<file path="src/rtl/fetch_unit_pkg.sv">
// fetch_unit_pkg: shared constants for the instruction fetch unit.
//   RESET_PC_DEF : default first fetch address after reset
//   NOP          : addi x0,x0,0, presented to decode when no word is valid
//   ST_*         : 2-bit fetch FSM state encoding
//   word_align() : clears byte-offset bits of an address
package fetch_unit_pkg;

  localparam logic [31:0] RESET_PC_DEF = 32'h0000_2000;
  localparam logic [31:0] NOP          = 32'h0000_0013;

  localparam logic [1:0] ST_BOOT = 2'd0;  // fetch issued, no data yet
  localparam logic [1:0] ST_RUN  = 2'd1;  // data arriving from imem
  localparam logic [1:0] ST_HOLD = 2'd2;  // word parked in hold register

  function automatic logic [31:0] word_align(input logic [31:0] a);
    return {a[31:2], 2'b00};
  endfunction

endpackage

</file>
<file path="src/rtl/fetch_hold_buf.sv">
// fetch_hold_buf: single-word hold register with bypass mux.
//   clk, rst  : clock, async active-high reset (hold resets to NOP)
//   capture   : load data_in into the hold register
//   data_in   : live instruction word from imem
//   sel_hold  : 1 = present held word, 0 = pass data_in through
//   data_out  : selected instruction word
module fetch_hold_buf
  import fetch_unit_pkg::*;
(
  input  logic        clk,
  input  logic        rst,
  input  logic        capture,
  input  logic [31:0] data_in,
  input  logic        sel_hold,
  output logic [31:0] data_out
);

  logic [31:0] hold_q;

  always_ff @(posedge clk or posedge rst) begin
    if (rst)          hold_q <= NOP;
    else if (capture) hold_q <= data_in;
  end

  assign data_out = sel_hold ? hold_q : data_in;

endmodule

</file>
<file path="src/rtl/fetch_unit.sv">
// fetch_unit: instruction fetch front end for a synchronous (1-cycle) imem.
//   clk, rst          : clock, async active-high reset
//   stall             : decode did not accept the current if_* word
//   redirect_valid/pc : resolved taken branch / JAL / JALR target
//   imem_addr/re      : word-aligned fetch address and read enable
//   imem_rdata        : word returned one cycle after an enabled address
//   if_pc/inst/valid  : fetched PC/instruction pair presented to decode
// A word that arrives while decode is stalled is parked in the hold buffer
// and memory reads are suppressed, so the refetch-free resume has no bubble.
module fetch_unit
  import fetch_unit_pkg::*;
#(
  parameter logic [31:0] RESET_PC = RESET_PC_DEF
) (
  input  logic        clk,
  input  logic        rst,
  input  logic        stall,
  input  logic        redirect_valid,
  input  logic [31:0] redirect_pc,
  output logic [31:0] imem_addr,
  output logic        imem_re,
  input  logic [31:0] imem_rdata,
  output logic [31:0] if_pc,
  output logic [31:0] if_inst,
  output logic        if_valid
);

  logic [1:0]  state_q, state_d;
  logic [31:0] pc_f_q, pc_f_d;     // address issued this cycle
  logic [31:0] pc_inf_q, pc_inf_d; // address issued the previous cycle
  logic        re_c;
  logic        capture;
  logic [31:0] buf_out;

  // Byte-offset bits of the target are dropped by design; no trap here.
  logic unused_redirect_lsbs;
  assign unused_redirect_lsbs = ^redirect_pc[1:0];

  always_comb begin
    state_d  = state_q;
    pc_f_d   = pc_f_q;
    pc_inf_d = pc_inf_q;
    re_c     = 1'b0;
    capture  = 1'b0;
    if (redirect_valid) begin
      // Redirect beats stall; the in-flight read is squashed by not issuing
      // one this cycle and by restarting in BOOT (if_valid=0).
      state_d  = ST_BOOT;
      pc_f_d   = word_align(redirect_pc);
      pc_inf_d = word_align(redirect_pc);
    end else begin
      case (state_q)
        ST_BOOT: begin
          re_c     = 1'b1;
          pc_inf_d = pc_f_q;
          pc_f_d   = pc_f_q + 32'd4;
          state_d  = ST_RUN;
        end
        ST_RUN: begin
          if (stall) begin
            capture = 1'b1;
            state_d = ST_HOLD;
          end else begin
            re_c     = 1'b1;
            pc_inf_d = pc_f_q;
            pc_f_d   = pc_f_q + 32'd4;
          end
        end
        ST_HOLD: begin
          // Held word goes out now while the next address is issued.
          if (!stall) begin
            re_c     = 1'b1;
            pc_inf_d = pc_f_q;
            pc_f_d   = pc_f_q + 32'd4;
            state_d  = ST_RUN;
          end
        end
        default: state_d = ST_BOOT;
      endcase
    end
  end

  always_ff @(posedge clk or posedge rst) begin
    if (rst) begin
      state_q  <= ST_BOOT;
      pc_f_q   <= RESET_PC;
      pc_inf_q <= RESET_PC;
    end else begin
      state_q  <= state_d;
      pc_f_q   <= pc_f_d;
      pc_inf_q <= pc_inf_d;
    end
  end

  fetch_hold_buf u_hold (
    .clk      (clk),
    .rst      (rst),
    .capture  (capture),
    .data_in  (imem_rdata),
    .sel_hold (state_q == ST_HOLD),
    .data_out (buf_out)
  );

  // rst gates the read enable directly so it drops without waiting for clk.
  assign imem_re   = re_c & ~rst;
  assign imem_addr = pc_f_q;
  assign if_pc     = pc_inf_q;
  assign if_valid  = (state_q == ST_RUN) || (state_q == ST_HOLD);
  assign if_inst   = (state_q == ST_BOOT) ? NOP : buf_out;

endmodule

</file>
<file path="config.mk">
export PLATFORM = ihp-sg13g2
export DESIGN_NAME = fetch_unit
export DESIGN_NICKNAME = d
export VERILOG_FILES = /design/src/rtl/fetch_unit_pkg.sv /design/src/rtl/fetch_hold_buf.sv /design/src/rtl/fetch_unit.sv
export SDC_FILE = /design/constraint.sdc
export NUM_CORES = 1
export LEC_CHECK = 0
export CORE_MARGIN = 20
export CORE_UTILIZATION = 49
export DETAILED_ROUTE_END_ITERATION = 12
export DONT_BUFFER_PORTS = 1
export PLACE_DENSITY_LB_ADDON = 0.12
export SYNTH_ARGS = -nofsm -noshare
export SYNTH_HDL_FRONTEND = slang
export SYNTH_SLANG_ARGS = --single-unit
</file>
<file path="constraint.sdc">
create_clock -name clk -period 3.15 [get_ports clk]
set_input_delay 0.1575 -clock clk [delete_from_list [all_inputs] [get_ports clk]]
set_output_delay 0.1575 -clock clk [all_outputs]
set_load 0.01 [all_outputs]
</file>
**After elaboration in Yosys (flattened, before gate mapping)**

Cells that the tools add are included.

- $add $sub $neg: 1
- $mul: 0
- Div/mod/pow operators: 0
- $lt $le $gt $ge: 0
- Eq/ne operators: 5
- Shift operators: 0
- Mux-type cells: 18
- Bitwise operators: 2
- Reductions and logical operators: 6

Operator list:

| cell | count |
|---|---|
| $mux 32 | 6 |
| $pmux 32 s2 | 2 |
| $add 32x3->32 const B | 1 |
| $mux 2 | 3 |
| $ne 3x3->1 const B | 2 |
| $pmux 2 s3 | 1 |
| $mux 1 | 5 |
| $reduce_and 2->1 | 2 |
| $ne 3x2->1 const B | 1 |
| $reduce_bool 3->1 | 1 |
| $eq 2x1->1 const B | 1 |
| $eq 2x2->1 const B | 1 |
| $logic_not 2->1 | 1 |
| $pmux 1 s2 | 1 |
| $reduce_or 2->1 | 1 |
| $and 1x1->1 | 1 |
| $logic_or 1x1->1 | 1 |
| $not 1->1 | 1 |

- Flip-flop bits (word level): 98
- Latch bits: 0
- RAM bits: 0
- ROM bits: 0
- Output and inout bits: 98
- Logic and storage cells: 36
- Memories: 0

**Depth between registers and ports, before layout**

Gate-level depths: netlist of the first run.

- Depth after elaboration: 5
- Depth in mapped cells: 8
- Gate-level depth less buffers: 5

**Hierarchy**

A second synthesis of the first run with hierarchy kept.

- Cells, all modules: 474
- Area, all modules: 9502.0 um^2

By module, submodules not included:

| module | times used | cells each | area an instance (um^2) |
|---|---|---|---|
| fetch_unit | 1 | 363 | 6384.9 |
| fetch_hold_buf | 1 | 111 | 3117.1 |

**Worst setup path before layout of the first run**

OpenSTA, ideal clock, no wires.

- Path kind: register -> register
- Start point: register pc_f_q[7], in the netlist imem_addr[7]
- End point: register pc_f_q[29], in the netlist imem_addr[29]
- Setup time: 138 ps
- Arrival: 1086 ps
- Setup slack: 1926 ps
- Cell stages (with the launch flop): 9
- Path buffers: 3
- Clock period less this slack: 1224 ps
- Path through: dfrbpq_1 buf_8 nand4_1 buf_2 nor3_2 nand4_1 buf_4 mux2_1 a221oi_1

- Longest elaborated chain between the ends: 4

RTL lines:

| item | line | source |
|---|---|---|
| start, declared | fetch_unit.sv:29 | `logic [31:0] pc_f_q, pc_f_d;` |
| start signal, assigned | fetch_unit.sv:90 | `pc_f_q <= pc_f_d;` |
| $add 32x3->32 * | fetch_unit.sv:56, fetch_unit.sv:66, fetch_unit.sv:74 |  |
| $mux 32 | fetch_unit.sv:60, fetch_unit.sv:71 |  |
| $pmux 32 s2 * | fetch_unit.sv:52 | `case (state_q)` |
| $mux 32 * | fetch_unit.sv:45 | `if (redirect_valid) begin` |

Mark *: on every way between the ends. The rest lies on a longest branch, timed or not. The select of a mux whose other input is x is not followed.
A chain may end at the register's enable or synchronous reset.

**Worst setup path in the final report of the first run**

Same ends and word-level chain as after synthesis.

==> metrics, run 1 <==
status=complete, but fails checks; failing checks=max-fanout violations; Via Count=3700; R2R depth=5; CP Launch Type=register; vias in the first global route=3943; # diodes=0; grt ovf=0; count of cell types in the netlist=29; most common cell after layout, fill and taps aside=dfrbpq_1; WHS Path Cells=2; Multi-input gate area=0.00391 mm^2; tap cell count=0; clock root cell=buf_4; synth-to-layout area growth=16.5%; Crit Path Max Fanout=8; WL final=about 19000 um; first-pass GRT wire length=approximately 29000 um; wire length per cell=between 30 and 40 um; post-layout instance area=0.0105 mm^2; cell count after placement=490; Syn Area/Cell=18.8 um^2; Setup crit end kind=register; clk slew on worst S/H paths=40 ps; Die Area=slightly above 0.03 mm^2; placed cell area=roughly 0.009 mm^2; cts bufs inserted=17; Setup TNS=0 ps; clock sinks=between 90 and 100; max_slew headroom=between 80% and 90%; IO Port Bufs=0; Cells after Synth=around 480; CTS H-tree lvls=4; ratio of cells with drive above 1 in the final layout=between 3 and 4%; final setup fails=0; sequential area share after synthesis=approximately 52%; Max-cap violations=0; number of gates resized after CTS=0; Synth warnings=1; Critical Path RT=about 3400 ps; core footprint=0.0179 mm^2; hold-fix buffers at CTS=65; HPWL Detailed=around 14000 um; GPL Wtd Cong=approximately 0.55; Synth Cell Area=about 0.009 mm^2; Slew Limit Fails=0; post-synthesis register bit count=95; Routed Antenna Nets=0; Die H=176 um; Crit Path Class=register to register; final critical-path share of the clock period=~58%; final hold slack=13.1 ps; max-fanout violation count=1; Layout Nets=645; Iter 0 DRT Violations=approximately 140; CTS tree=built; initial antenna violation count=0; final setup margin=between 1000 and 1500 ps; Seq. cell area=~0.0047 mm^2; pin count of the biggest net entering global routing=23; Primary FF master, synth=dfrbpq_1; Starting Density=between 50 and 60%; fmax=0.552 GHz; First-pass DRT Iterations=4; post-CTS setup buffers=0; crit path DAT=between 2000 and 2500 ps; DR vias/cell=6.42; HP Class=primary input to register; most frequent cells in the layout=dfrbpq_1 (95), mux2_1 (94), dlygate4sd3_1 (65), nand2_1 (58), buf_1 (51); Worst-Skew Late Latency=between 300 and 400 ps; FP Rows=35; pwr/cell area=290 mW/mm^2; Tmin final=1810 ps; RSZ-0062 raised after global routing=no; Max VDD drop=approximately 0.0027 V; pre-CTS setup slack=~1300 ps; Die X=between 150 and 200 um; I/O pins=166; Final Hold Vio Count=0; Worst-Margin Slew=about 460 ps; drc violations=0; fin cells=about 580; fillers=about 920; Clock Skew=4.33 ps; Leak Pwr=approximately 540 nW; gr usage total=8.39%; Longest Clk Path Bufs=2
## cells in the mapped netlist, drive strengths merged, types with 3 or more instances
cell type  count  area, um^2
dfrbpq        95        4650
mux2          94        1710
nand2         58         421
buf           38         350
o21ai         31         281
a21oi         25         227
nor2          24         174
inv           17        94.3
xnor2         16         232
nand4         15         163
and2          11        99.8
nand3          7        63.5
nor4           7        76.2
nor3           6        61.7
a22oi          5        54.2
and3           5        63.5
and4           5        72.6
xor2           5        72.6
nor2b          4        36.3
nand2b         3        27.2
or2            3        27.2
## through the flow
stage	util (%)	power (mW)
floorplan	-	2.25
CTS	58.5	3.07
global placement	50.4	2.32
detailed placement	50.4	2.33
global route	58.7	3.16
finish	58.7	3.04
## sequential cells by signal (all words and copies together) (netlist names)
name           flops
if_pc             31
u_hold.hold_q     32
imem_addr         30
state_q            2
## final cells by class
cell class                 count  area share (%)
sequential                    95            44.3
multi-input combinational    328            37.3
timing repair buffer         116            13.6
clock buffer                  17            3.73
inverter                      17           0.898
tie                            2           0.138
clock inverter                 1          0.0518
## worst paths after layout
| kind | startpoint | endpoint | slack [ps] |
|---|---|---|---|
| setup / recovery | imem_addr[7]$_DFFE_PP0P_ | imem_addr[29]$_DFFE_PP0P_ | 1340 |
| hold / removal | redirect_valid | imem_addr[26]$_DFFE_PP0P_ | 10 |
| setup reg to reg | imem_addr[7]$_DFFE_PP0P_ | imem_addr[29]$_DFFE_PP0P_ | 1340 |
| hold reg to reg | u_hold.hold_q[4]$_DFFE_PP1P_ | u_hold.hold_q[4]$_DFFE_PP1P_ | 310 |
| max in group asynchronous | rst | imem_addr[16]$_DFFE_PP0P_ | 2290 |
| min in group asynchronous | rst | imem_addr[29]$_DFFE_PP0P_ | 100 |
## cell families (layout without fill, tap and decap cells)
kind of cell	count (synthesis)	after routing	synth area share, %
simple gates	148	148	14.3
flops	95	95	51.6
mux	94	94	18.9
compound gates	65	65	6.84
buf+inv	55	151	4.93
xor+xnor	21	21	3.38
other cells	1	2	0.0805
## worst max-delay path, cell delays in order (launching register included)
cell and delay (ps):
dfrbpq_1 290, nand4_1 310, nor3_2 300, nand4_1 480, mux2_1 230, a221oi_1 80
## report_power, final
group	switching [mW]	internal, mW
Clock	0.291	0.384
Sequential	0.127	1.86
Combinational	0.165	0.218
Total	0.584	2.46
## per-layer routing
metal | vias up | routed length (um) | track usage, %
Metal3 | 33 | 8930 | 13.6
Metal1 | 1927 | - | -
Metal4 | 0 | 184 | 0
Metal2 | 1740 | 10100 | 20.7
Metal5 | - | 0 | 0
(Power assumes the default switching activity.)
==> run 2, diff against run 1 <==
--- a/config.mk
+++ b/config.mk
@@ -5,6 +5,7 @@
 export SDC_FILE = /design/constraint.sdc
 export NUM_CORES = 1
 export LEC_CHECK = 0
+export ABC_AREA = 1
 export CORE_MARGIN = 20
 export CORE_UTILIZATION = 49
 export DETAILED_ROUTE_END_ITERATION = 12
==> constraint.sdc (replaced) <==
create_clock -name clk -period 1.5 [get_ports clk]
set_input_delay 0.075 -clock clk [delete_from_list [all_inputs] [get_ports clk]]
set_output_delay 0.075 -clock clk [all_outputs]
set_load 0.01 [all_outputs]
==> metrics, run 2 <==
tap cell count=0 (unchanged); failing checks=negative hold slack, max-fanout violations, negative setup slack (was max-fanout violations); grt ovf=0 (unchanged); wire length per cell=26.1 um (was 33.3 um); clk slew on worst S/H paths=40 ps (about the same); Iter 0 DRT Violations=276 (was 137); pwr/cell area=556 mW/mm^2 (was 290 mW/mm^2); count of cell types in the netlist=27 (was 29); gr usage total=9.42% (was 8.39%); Cells after Synth=606 (was 479); ratio of cells with drive above 1 in the final layout=8.49% (was 3.30%); Starting Density=51.6% (was 50.4%); most numerous cell in the Yosys netlist=nand2_1 (was dfrbpq_1); Leak Pwr=438 nW (was 535 nW); Synth Cell Area=0.00891 mm^2 (was 0.00902 mm^2); Clock Skew=7.71 ps (was 4.33 ps); final hold slack=-25.4 ps (was 13.1 ps); GPL Wtd Cong=0.540 (was 0.554); max-fanout violation count=1 (unchanged); number of flip-flops under the largest register name=32 (unchanged); # diodes=0 (unchanged); CTS tree=built (unchanged); synth-to-layout area growth=32.0% (was 16.5%); most common cell after layout, fill and taps aside=dlygate4sd3_1 (was dfrbpq_1); Crit Path Class=register to register (unchanged); Max-cap violations=0 (unchanged); clock root cell=buf_4 (unchanged); fmax=0.523 GHz (was 0.552 GHz); post-synthesis register bit count=95 (unchanged); Routed Antenna Nets=0 (unchanged); final critical-path share of the clock period=127% (was 57.5%); First-pass DRT Iterations=4 (unchanged); final setup fails=14 (was 0); synth cell count leaders=nand2_1 (101), dfrbpq_1 (95), o21ai_1 (87) (was dfrbpq_1 (95), mux2_1 (94), nand2_1 (58)); CP Launch Type=register (unchanged); Layout Nets=868 (was 645); final setup margin=-410 ps (was 1340 ps); pin count of the biggest net entering global routing=66 (was 23); Tmin final=1910 ps (was 1810 ps); DR vias/cell=5.87 (was 6.42); Die H=175 um (was 176 um); register with the most flip-flops=u_hold.hold_q (unchanged); initial antenna violation count=0 (unchanged); Primary FF master, synth=dfrbpq_1 (unchanged); sequential area share after synthesis=52.2% (was 51.6%); synth top area cells=dfrbpq_1 (52%), o21ai_1 (8.9%), nand2_1 (8.2%) (was dfrbpq_1 (52%), mux2_1 (19%), nand2_1 (4.7%)); Max VDD drop=0.00760 V (was 0.00274 V); Die Area=0.0306 mm^2 (was 0.0309 mm^2); IO Port Bufs=0 (unchanged); Worst-Margin Slew=308 ps (was 463 ps); Worst-Skew Late Latency=340 ps (about the same); HPWL Detailed=15700 um (was 14500 um); Syn Area/Cell=14.7 um^2 (was 18.8 um^2); clock sinks=95 (unchanged); Via Count=4769 (was 3700); fin util=68.1% (was 58.7%); Yosys top cell area share=52.2% (was 51.6%); FP Rows=34 (was 35); first-pass GRT wire length=33400 um (was 29100 um); drc violations=0 (unchanged); Synth warnings=1 (unchanged); max_slew headroom=87.7% (was 81.5%); Setup TNS=-3650 ps (was 0 ps); crit path DAT=2120 ps (was 2010 ps); CTS H-tree lvls=4 (unchanged); most frequent cells in the layout=dlygate4sd3_1 (106), buf_1 (101), nand2_1 (97), dfrbpq_1 (89), o21ai_1 (87) (was dfrbpq_1 (95), mux2_1 (94), dlygate4sd3_1 (65), nand2_1 (58), buf_1 (51)); WL final=21300 um (was 19200 um); HP Class=primary input to register (unchanged); Critical Path RT=1710 ps (was 3350 ps); cts bufs inserted=17 (unchanged); Die X=175 um (was 176 um); I/O pins=166 (unchanged); Slew Limit Fails=0 (unchanged); vias in the first global route=4929 (was 3943); status=complete, but fails checks (unchanged); Longest Clk Path Bufs=2 (unchanged); RSZ-0062 raised after global routing=yes (was no); core footprint=0.0173 mm^2 (was 0.0179 mm^2); Setup crit end kind=register (unchanged); Crit Path Max Fanout=3 (was 8); leading area contributor after synthesis=dfrbpq_1 (unchanged); Final Hold Vio Count=6 (was 0)
[run 2: cell types whose count changed in the layout (fill, tap and decap cells not counted), moves of 28 or more]
cell,previous run,this run
a21oi_1,25,53
buf_1,51,101
dlygate4sd3_1,65,106
inv_1,17,73
mux2_1,94,16
nand2_1,58,97
nor2_1,24,53
o21ai_1,31,87
[run 2: kinds of logic after synthesis]
kind of cell,count (synthesis),synth area share (%)
flip-flops,95,52.2
XOR/XNOR,1,0.163
AO/OA/AOI/OAI,154,16.1
buffers and inverters,116,8.08
multiplexers,16,3.26
AND/OR/NAND/NOR,223,20.1
other,1,0.0814
[run 2: path summary, 6_finish.rpt]
check | startpoint | to | slack (ps) | cells past startpoint
max in group asynchronous | rst | imem_addr[12]$_DFFE_PP0P_ | 700 | 4
hold / removal | redirect_valid | if_pc[12]$_DFFE_PP0P_ | -30 | 2
setup reg to reg | imem_addr[4]$_DFFE_PP0P_ | imem_addr[28]$_DFFE_PP0P_ | -410 | 14
min in group asynchronous | rst | if_pc[18]$_DFFE_PP0P_ | 330 | 2
hold reg to reg | u_hold.hold_q[7]$_DFFE_PP0P_ | u_hold.hold_q[7]$_DFFE_PP0P_ | 290 | 2
setup / recovery | imem_addr[4]$_DFFE_PP0P_ | imem_addr[28]$_DFFE_PP0P_ | -410 | 14
[run 2: timing repair]
action / 4_1_cts / 5_1_grt
pin swaps: 3 / 11
setup buffers: 16 / 8
hold buffers: 105 / 2
hold endpoints to repair: 91 / 3
resized for setup: 6 / 17
cloned: 0 / 0
setup endpoints to repair: 23 / 32
[run 2: power breakdown]
group,total [mW],switching [mW],internal [mW]
sequential,4.06,0.185,3.87
combinational,0.935,0.493,0.442
clock,1.56,0.644,0.911
[run 2: worst max-delay path, stage by stage, from the launching register on]
cell and delay (ps):
dfrbpq_2 190, nand2_2 60, nor3_2 110, nand4_1 170, nor3_2 110, nand4_1 200
nor3_2 110, nand4_1 160, nor3_2 120, nand3_1 100, buf_4 100, nor3_2 120
inv_2 50, o21ai_1 90, a21oi_1 80
[run 2: per-layer routing]
| layer | vias to the layer above | wire length [um] | part of all wire [%] | global-route usage [%] |
|---|---|---|---|---|
| Metal1 | 2456 | - | - | - |
| Metal2 | 2212 | 11300 | 53 | 23.6 |
| Metal3 | 101 | 9460 | 45 | 15.0 |
| Metal4 | 0 | 498 | 2.3 | 0.0735 |
| Metal5 | - | 0 | 0 | 0 |
[run 2: layout make-up]
type | instances | area, um^2
sequential | 95 | 4660
fill | 809 | 5510
multi-input combinational | 394 | 3580
clock inverter | 1 | 5.44
clock buffer | 31 | 494
inverter | 80 | 454
tie | 2 | 14.5
timing repair buffer | 210 | 2550
[run 2: stage by stage]
step | area (um^2) | hold slack [ps] | power [mW] | setup slack [ps] | cells
after floorplan | 8950 | 156 | 4.54 | -404 | 607
after global placement | 9380 | 159 | 4.77 | -291 | 665
after detailed placement | 9380 | 172 | 4.79 | -396 | 665
after CTS | 11700 | -70.5 | 6.58 | -373 | 810
after global routing | 11800 | -7.48 | 6.81 | -621 | 813
final | 11800 | -25.4 | 6.55 | -410 | 813
==> run 3, diff against run 2 <==
==> constraint.sdc (replaced) <==
create_clock -name clk -period 2.09 [get_ports clk]
set_input_delay 0.1045 -clock clk [delete_from_list [all_inputs] [get_ports clk]]
set_output_delay 0.1045 -clock clk [all_outputs]
set_load 0.01 [all_outputs]
==> metrics, run 3 (synthesis gave the netlist of run 2 again) <==
grt ovf=0 (unchanged); Worst-Skew Late Latency=330 ps (was 340 ps); fmax=0.494 GHz (was 0.523 GHz); crit path DAT=2240 ps (was 2120 ps); max-fanout violation count=1 (unchanged); Clock Skew=4.31 ps (was 7.71 ps); FP Rows=34 (unchanged); Final Hold Vio Count=0 (was 6); Crit Path Max Fanout=4 (was 3); most common cell after layout, fill and taps aside=nand2_1 (was dlygate4sd3_1); Layout Nets=809 (was 868); RSZ-0062 raised after global routing=yes (unchanged); cts bufs inserted=17 (unchanged); Leak Pwr=471 nW (was 438 nW); switching power total=0.922 mW (was 1.32 mW); status=complete, but fails checks (unchanged); Die X=175 um (unchanged); Reg-to-Reg Start=imem_addr[4]$_DFFE_PP0P_ (unchanged); clock sinks=95 (unchanged); Routed Antenna Nets=0 (unchanged); CP Launch Type=register (unchanged); CTS tree=built (unchanged); drc violations=0 (unchanged); pin count of the biggest net entering global routing=35 (was 66); register with the most flip-flops=u_hold.hold_q (unchanged); crit-path most repeated cell=nor3_2 (unchanged); WHS Path Cells=3 (was 2); CTS H-tree lvls=4 (unchanged); GPL Wtd Cong=0.542 (was 0.540); Longest Clk Path Bufs=2 (unchanged); Starting Density=51.6% (unchanged); wire length per cell=28.8 um (was 26.1 um); clock network power share=22.6% (was 23.8%); First-pass DRT Iterations=4 (unchanged); HPWL Detailed=15500 um (was 15700 um); Worst R2R Setup Slack=70 ps (was -410 ps); vias in the first global route=4550 (was 4929); final critical-path share of the clock period=96.9% (was 127%); Setup TNS=0 ps (was -3650 ps); Critical Path RT=2300 ps (was 1710 ps); number of flip-flops under the largest register name=32 (unchanged); Via Count=4544 (was 4769); synth-to-layout area growth=21.2% (was 32.0%); pwr/cell area=418 mW/mm^2 (was 556 mW/mm^2); Comb power frac=12.7% (was 14.3%); Die H=175 um (unchanged); I/O pins=166 (unchanged); P_int=3.59 mW (was 5.22 mW); Worst-Margin Slew=234 ps (was 308 ps); hold path endpoint=if_pc[12]$_DFFE_PP0P_ (unchanged); DR vias/cell=6.14 (was 5.87); sw frac=20.4% (was 20.2%); Max-cap violations=0 (unchanged); max incr delay on CP=220 ps (was 200 ps); tap cell count=0 (unchanged); placed cell area=0.00911 mm^2 (was 0.00938 mm^2); clock root cell=buf_4 (unchanged); post-layout instance area=0.0108 mm^2 (was 0.0118 mm^2); R2R depth=17 (was 14); max_slew headroom=90.7% (was 87.7%); Crit Path Class=register to register (unchanged); final setup fails=0 (was 14); first-pass GRT wire length=31800 um (was 33400 um); Crit-path slowest cell=dfrbpq_2 (was nand4_1); Flop pwr share=64.7% (was 61.9%); core footprint=0.0173 mm^2 (unchanged); Die Area=0.0306 mm^2 (unchanged); WL final=21300 um (about the same); ratio of cells with drive above 1 in the final layout=5.00% (was 8.49%); most frequent cells in the layout=nand2_1 (100), dfrbpq_1 (94), o21ai_1 (87), inv_1 (78), buf_1 (75) (was dlygate4sd3_1 (106), buf_1 (101), nand2_1 (97), dfrbpq_1 (89), o21ai_1 (87)); Tot Pwr=4.52 mW (was 6.55 mW); HP Class=primary input to register (unchanged); # diodes=0 (unchanged); IO Port Bufs=0 (unchanged); Tmin final=2020 ps (was 1910 ps); Setup crit end kind=register (unchanged); gr usage total=9.22% (was 9.42%); final hold slack=13.1 ps (was -25.4 ps); clk slew on worst S/H paths=40 ps (about the same); hold path startpoint=redirect_valid (unchanged); worst path cell trace=nand2_2 -> nor3_2 -> nand4_1 -> nor3_2 -> nand4_1 -> buf_2 -> nor3_2 -> nand4_1 -> nor3_2 -> nand3_1 -> buf_1 -> buf_2 -> nor2_2 -> nand2b_2 -> buf_1 -> nand2b_1 -> a22oi_1 (was nand2_2 -> nor3_2 -> nand4_1 -> nor3_2 -> nand4_1 -> nor3_2 -> nand4_1 -> nor3_2 -> nand3_1 -> buf_4 -> nor3_2 -> inv_2 -> o21ai_1 -> a21oi_1); r2r endpoint=imem_addr[30]$_DFFE_PP0P_ (was imem_addr[28]$_DFFE_PP0P_); Iter 0 DRT Violations=196 (was 276); Slew Limit Fails=0 (unchanged); failing checks=max-fanout violations (was negative hold slack, max-fanout violations, negative setup slack); initial antenna violation count=0 (unchanged); Max VDD drop=0.00389 V (was 0.00760 V); fillers=914 (was 809)
==> run 3: worst max-delay path by stage <==
stage,from,endpoint,cells past startpoint
3_5_place_dp,imem_addr[4]$_DFFE_PP0P_,imem_addr[29]$_DFFE_PP0P_,13
4_1_cts,imem_addr[4]$_DFFE_PP0P_,imem_addr[28]$_DFFE_PP0P_,15
2_1_floorplan,rst,if_pc[10]$_DFFE_PP0P_,1
6_report,imem_addr[4]$_DFFE_PP0P_,imem_addr[30]$_DFFE_PP0P_,17
3_3_place_gp,imem_addr[4]$_DFFE_PP0P_,imem_addr[29]$_DFFE_PP0P_,14
5_1_grt,imem_addr[4]$_DFFE_PP0P_,imem_addr[28]$_DFFE_PP0P_,15
==> run 3: per-layer routing <==
metal,wire (um),part of all wire (%),global-route usage [%]
Metal2,10900,51,22.5
Metal3,9830,46,15.1
Metal4,546,2.6,0.103
Metal5,41,0.19,0
==> run 3: area by class of cell <==
class | instances | area, um^2 | area share [%]
multi-input cells | 394 | 3550 | 32.8
tie cells | 2 | 14.5 | 0.134
clock inverters | 1 | 5.44 | 0.0504
repair buffers | 151 | 1750 | 16.2
inverters | 80 | 445 | 4.11
flip-flops and latches | 95 | 4660 | 43.1
clock buffers | 17 | 392 | 3.63
==> run 3: critical path, delay by kind of cell (launching register included) <==
family / cells / cell delay (ps)
buffers and inverters: 4 / 360
and+or+nand+nor: 12 / 1290
DFF: 1 / 220
AOI/OAI and AO/OA: 1 / 50
==> run 3: power by group through the flow <==
| stage | Sequential [mW] | Clock [mW] | Combinational, mW |
|---|---|---|---|
| floorplan | 2.92 | 0 | 0.341 |
| global placement | 2.95 | 0 | 0.447 |
| detailed placement | 2.95 | 0 | 0.458 |
| CTS | 2.93 | 1.05 | 0.558 |
| global route | 2.95 | 1.12 | 0.636 |
| finish | 2.92 | 1.02 | 0.572 |
==> run 3: repair_timing <==
item / CTS / global route
pin swaps: 0 / 4
setup endpoints to repair: 4 / 6
hold buffers: 68 / 3
endpoints found under the hold margin: 76 / 2
resized for setup: 0 / 6
setup buffers: 2 / 7
==> run 3: per-stage QoR <==
stage / util, % / cells / worst slack (ps)
2_1_floorplan: - / 607 / 139
3_3_place_gp: 52.7 / 634 / 57.8
3_5_place_dp: 52.7 / 634 / -20.5
4_1_cts: 61.5 / 722 / 62.2
5_1_grt: 62.6 / 740 / -151
6_report: 62.6 / 740 / 65.2
